File: src/rtl/icache_pkg.sv
// icache_pkg: shared types and constants for the instruction cache.
//   XLEN          - fetch/memory address width
//   ICACHE_LINES  - number of direct-mapped lines (8-byte blocks)
//   BUS_COMMAND   - memory bus command encoding (BUS_NONE / BUS_LOAD)
//   ICACHE_ENTRY  - one line of the tag/data array
//   ICACHE_STATE  - miss-handling FSM states
package icache_pkg;

    localparam int XLEN          = 32;
    localparam int ICACHE_LINES  = 32;
    localparam int ICACHE_IDX_W  = 5;
    localparam int ICACHE_TAG_W  = XLEN - 8;
    localparam int MEM_TAG_W     = 4;

    typedef enum logic [1:0] {
        BUS_NONE  = 2'h0,
        BUS_LOAD  = 2'h1,
        BUS_STORE = 2'h2
    } BUS_COMMAND;

    typedef struct packed {
        logic [63:0]             data;
        logic [ICACHE_TAG_W-1:0] tag;
        logic                    valid;
    } ICACHE_ENTRY;

    typedef enum logic [1:0] {
        IDLE = 2'h0,
        REQ  = 2'h1,
        WAIT = 2'h2
    } ICACHE_STATE;

endpackage

File: src/rtl/icache.sv
// icache: direct-mapped instruction cache, 32 lines x 8-byte blocks, with a
// single outstanding miss to memory.
//   clock, reset             - system clock; synchronous active-high reset
//   proc2Icache_addr         - fetch address (always a live request)
//   Icache2proc_data(_valid) - block containing the fetch address on a hit
//   proc2mem_command/addr    - BUS_LOAD of the block-aligned miss address
//   mem2proc_response        - tag granted by memory (0 = rejected, retry)
//   mem2proc_data/tag        - returned block and its tag (tag 0 = idle)
module icache
    import icache_pkg::*;
(
    input  logic            clock,
    input  logic            reset,
    input  logic [XLEN-1:0] proc2Icache_addr,
    output logic [63:0]     Icache2proc_data,
    output logic            Icache2proc_data_valid,
    output logic [1:0]      proc2mem_command,
    output logic [XLEN-1:0] proc2mem_addr,
    input  logic [3:0]      mem2proc_response,
    input  logic [63:0]     mem2proc_data,
    input  logic [3:0]      mem2proc_tag
);

    ICACHE_ENTRY              lines_q [ICACHE_LINES];
    ICACHE_STATE              state_q, state_d;
    logic [XLEN-1:3]          miss_blk_q, miss_blk_d;
    logic [MEM_TAG_W-1:0]     mem_tag_q, mem_tag_d;

    logic [ICACHE_IDX_W-1:0]  req_idx;
    logic [ICACHE_TAG_W-1:0]  req_tag;
    logic [XLEN-1:3]          req_blk;
    logic [ICACHE_IDX_W-1:0]  fill_idx;
    ICACHE_ENTRY              rd_line;
    logic                     hit;
    logic                     fill;
    logic                     unused_offset;

    assign req_idx  = proc2Icache_addr[7:3];
    assign req_tag  = proc2Icache_addr[XLEN-1:8];
    assign req_blk  = proc2Icache_addr[XLEN-1:3];
    assign fill_idx = miss_blk_q[7:3];
    // Byte offset inside the block does not affect lookup.
    assign unused_offset = ^proc2Icache_addr[2:0];

    assign rd_line = lines_q[req_idx];
    assign hit     = rd_line.valid && (rd_line.tag == req_tag);

    assign Icache2proc_data_valid = hit;
    assign Icache2proc_data       = hit ? rd_line.data : '0;

    always_comb begin
        state_d          = state_q;
        miss_blk_d       = miss_blk_q;
        mem_tag_d        = mem_tag_q;
        fill             = 1'b0;
        proc2mem_command = BUS_NONE;
        proc2mem_addr    = '0;

        case (state_q)
            IDLE: begin
                if (!hit) begin
                    state_d    = REQ;
                    miss_blk_d = req_blk;
                end
            end

            REQ: begin
                proc2mem_command = BUS_LOAD;
                proc2mem_addr    = {miss_blk_q, 3'b000};
                // An accepted request belongs to the address issued this
                // cycle; a fetch redirect only matters while still retrying.
                if (mem2proc_response != '0) begin
                    state_d   = WAIT;
                    mem_tag_d = mem2proc_response;
                end else if (req_blk != miss_blk_q) begin
                    if (hit) begin
                        state_d = IDLE;
                    end else begin
                        miss_blk_d = req_blk;
                    end
                end
            end

            WAIT: begin
                // Fill goes to the latched miss block regardless of where
                // fetch has moved since.
                if ((mem_tag_q != '0) && (mem2proc_tag == mem_tag_q)) begin
                    fill    = 1'b1;
                    state_d = IDLE;
                end
            end

            default: begin
                state_d = IDLE;
            end
        endcase
    end

    always_ff @(posedge clock) begin
        if (reset) begin
            state_q    <= IDLE;
            miss_blk_q <= '0;
            mem_tag_q  <= '0;
            for (int unsigned i = 0; i < ICACHE_LINES; i++) begin
                lines_q[i].valid <= 1'b0;
            end
        end else begin
            state_q    <= state_d;
            miss_blk_q <= miss_blk_d;
            mem_tag_q  <= mem_tag_d;
            if (fill) begin
                lines_q[fill_idx].data  <= mem2proc_data;
                lines_q[fill_idx].tag   <= miss_blk_q[XLEN-1:8];
                lines_q[fill_idx].valid <= 1'b1;
            end
        end
    end

endmodule

File: config.mk
export PLATFORM = ihp-sg13g2
export DESIGN_NAME = icache
export DESIGN_NICKNAME = d
export VERILOG_FILES = /design/src/rtl/icache_pkg.sv /design/src/rtl/icache.sv
export SDC_FILE = /design/constraint.sdc
export NUM_CORES = 2
export LEC_CHECK = 0
export BUFFER_PORTS_ARGS = -buffer_cell sg13g2_buf_4
export CAP_MARGIN = 10
export CORE_MARGIN = 20
export CORE_UTILIZATION = 62
export CTS_BUF_LIST = sg13g2_buf_16
export DETAILED_ROUTE_END_ITERATION = 16
export GPL_TIMING_DRIVEN = 0
export PLACE_DENSITY = 0.83
export SLEW_MARGIN = 20
export SYNTH_ARGS = -nofsm -noshare
export SYNTH_HDL_FRONTEND = slang
export SYNTH_SLANG_ARGS = --single-unit
File: constraint.sdc
create_clock -name clock -period 2.2 [get_ports clock]
set_input_delay 0.22 -clock clock [delete_from_list [all_inputs] [get_ports clock]]
set_output_delay 0.22 -clock clock [all_outputs]
set_load 0.03 [all_outputs]
==> results.py <==
metrics = {
    "status": {
        "outcome": "complete, but fails checks",
        "violations": "max-fanout violations, negative setup slack",
    },
    "placement": {
        "post-place-ws_ns": -3.35,
        "globalplace.congestion": 0.514,
        "place_hpwl_um": 525000,
        "portBuffers": 123,
    },
    "power_and_ir_drop": {
        "power_density_nw_per_um2": 411,
        "vdd_drop_max_v": 0.0164,
        "power_mw": 126,
        "leakagePower_nw": 8370,
    },
    "worst_setup_path": {
        "slowest_stage": "nand4_1",
        "cp_top_family": "buffers and inverters",
        "path_depth": 22,
        "cpMostUsedCell": "buf_8",
        "worstPathCellList": "buf_8 -> buf_8 -> buf_2 -> buf_8 -> buf_8 -> buf_8 -> buf_4 -> mux4_1 -> a22oi_1 -> nand4_1 -> xor2_1 -> nor3_1 -> and4_2 -> and2_2 -> buf_8 -> buf_16 -> buf_2 -> buf_16 -> buf_16 -> buf_16 -> and2_2 -> buf_8",
        "slowest_delay_ns": 0.25,
        "end_kind": "output pin",
        "worstPathRequired_ns": 1.98,
        "crit_type": "input port to output pin",
        "rr_worst_depth": 17,
        "path_max_fanout": 8,
        "startpoint_type": "input port",
        "critPathArrivalTime_ns": 3.07,
        "timing.critical_path.buf_inv": 14,
    },
    "synth": {
        "synth_xor_area_frac": 0.00348,
        "synth_simple_gate_area_frac": 0.0203,
        "synth.lib_cells_used.distinct": 40,
        "postSynthAreaPerCell_sq_um": 29.0,
        "synth_top_area_frac": 0.574,
        "yosysWarnings": 1,
        "synth_compound_area_frac": 0.00411,
        "synthCells": 8495,
        "yosys_register_bits": 2883,
        "syn-cell-area_sq_um": 246000,
        "synth_comb_area_leader": "multiplexers",
        "synthMuxAreaShare": 0.349,
        "synth_area_leader_cell": "dfrbpq_1",
        "synth.area.top_cells": "dfrbpq_1 (57%), mux2_1 (23%), mux4_1 (12%)",
        "ys_seq_area_frac": 0.574,
    },
    "drt": {
        "num_vias": 92600,
        "drc_errors": 0,
        "vias_per_cell": 7.13,
        "routed_wirelength_um": 709000,
        "ant_nets": 0,
        "wl_per_cell_um": 54.7,
        "drt_iter0_drc": 9348,
        "drt-pass1-iter-count": 5,
    },
    "die": {
        "die_w_um": 670,
        "fp.dieArea_sq_um": 449000,
        "fp-row-count": 166,
        "io_pins": 205,
        "die_h_um": 670,
        "well_tap_count": 0,
        "core_sq_um": 395000,
        "initial_core_util": 0.623,
    },
    "layout": {
        "layout.nets": 13100,
        "layout.area.seq_sq_um": 141000,
        "multi_input_area_sq_um": 93000,
        "mostFrequentLayoutCell": "mux2_1",
        "area.growth.synth_to_final_pct": 24.1,
        "layout-drive-gt1-share": 0.119,
        "fillers": 13100,
        "final_cell_mix": "mux2_1 (3166), tiehi (2883), dfrbpq_1 (2875)",
    },
    "global_route": {
        "grt_pass1_wl_um": 928000,
        "grtUsageTotal": 0.191,
        "antenna_found_initial": 13,
        "gr-total-overflow": 0,
        "grt_max_degree": 17,
        "grt_pass1_vias": 90000,
    },
    "hold_path": {
        "hold_depth": 4,
        "hold_class": "input port to flop",
    },
    "clocking": {
        "path_clk_slew_ns": 0.03,
        "htreeDepth": 6,
        "clockBufferDepth": 4,
        "clock_latency_ns": 0.48,
        "cts-buffers-inserted": 442,
        "clock-root-buffer": "buf_16",
        "cts_sinks": 2883,
        "cts_tree": "done",
    },
    "sta": {
        "slew_viol_final": 0,
        "rsz0062_at_grt": "yes",
        "fin_ws_ns": -1.09,
        "hold_violations": 0,
        "max-slew-margin-rel": 0.667,
        "fin_crit_ns": 3.29,
        "hold_slack_ns": 0.279,
        "drv_fanout": 1,
        "finClkSkew_ns": 0.0169,
        "post-route-period-util": 1.49,
        "fmax_ghz": 0.304,
        "setup_viol_count_final": 2585,
        "worstMarginPinSlew_ns": 0.835,
    },
    "flow_run": {
        "drv_cap": 0,
    },
}
final timing paths:
check / endpoint / slack (ns) / from
setup / recovery: Icache2proc_data[33] / -1.09 / proc2Icache_addr[6]
hold / removal: miss_blk_q[18]$_SDFFE_PP0P_ / 0.28 / reset
setup reg to reg: lines_q[0][84]$_DFFE_PP_ / -0.94 / mem_tag_q[3]$_SDFFE_PP0P_
hold reg to reg: lines_q[12][0]$_SDFFE_PP1P_ / 0.30 / lines_q[12][0]$_SDFFE_PP1P_
where the power goes:
| part | total, mW | internal, mW | switching (mW) |
|---|---|---|---|
| combinational | 6.61 | 2.84 | 3.77 |
| sequential | 71.6 | 71.5 | 0.125 |
| clock | 47.3 | 30.8 | 16.5 |
kinds of logic after synthesis:
kind of cell,Yosys count
muxes,3913
and+or+nand+nor,538
AOI/OAI and AO/OA,103
other,2
xor gates and xnor gates,59
DFF,2883
buffers and inverters,997
through the flow:
| step | instance area (sq um) | setup TNS [ns] | utilization | instances |
|---|---|---|---|---|
| 2_1_floorplan | 267000 | 0 | - | 11400 |
| 3_3_place_gp | 269000 | -682.26 | 0.681 | 11500 |
| 3_5_place_dp | 275000 | -1987.59 | 0.695 | 12300 |
| 4_1_cts | 303000 | -824.95 | 0.767 | 12900 |
| 5_1_grt | 306000 | -1215.23 | 0.773 | 13000 |
| 6_report | 306000 | -939.13 | 0.773 | 13000 |
cells in the mapped netlist, drive strengths merged:
master and number:
and3 2, inv 6, o21ai 56, nor3 20, or2 7, xor2 32
nand3 31, a21o 5, tielo 1, and2 101, xnor2 27, a22oi 31
nand2 44, nand2b 82, nor2b 76, dfrbpq 2883, nor2 99, mux2 3167
nor4 28, buf 991, a21oi 11, tiehi 1, nand4 26, and4 4
or3 1, mux4 746, or4 12, nand3b 5
metal layers:
metal | up-vias | GRT usage | wire [um]
Metal3 | 5701 | 0.300 | 300000
Metal5 | - | 0.00522 | 8820
Metal1 | 40500 | - | -
Metal4 | 422 | 0.0329 | 71400
Metal2 | 46000 | 0.440 | 330000
tightest hold or removal path, delay by kind of cell:
kind,cells,cell delay (ns)
and+or+nand+nor,1,0.06
muxes,1,0.10
buffers and inverters,2,0.31
flip-flops by register name, indices dropped and copies added (netlist names):
register,count
lines_q,2848
miss_blk_q,29
state_q,2
mem_tag_q,4
cell type report:
class,instances,share of cell area
inverter,6,0.000125
timing repair buffer,1132,0.0503
antenna,1,0.0000178
tie,2887,0.0686
sequential,2883,0.462
multi-input combinational,4613,0.304
clock buffer,466,0.0692
buffer,988,0.0451
what timing repair did:
action                                  4_1_cts  5_1_grt
cloned                                        0        0
endpoints found under the setup margin     2905     2786
pin swaps                                    40       20
endpoints found under the hold margin       404        0
resized for setup                           761      216
hold buffers                                 93        0
setup buffers                                70       63
Note: power is estimated with default switching activity, not from simulation.
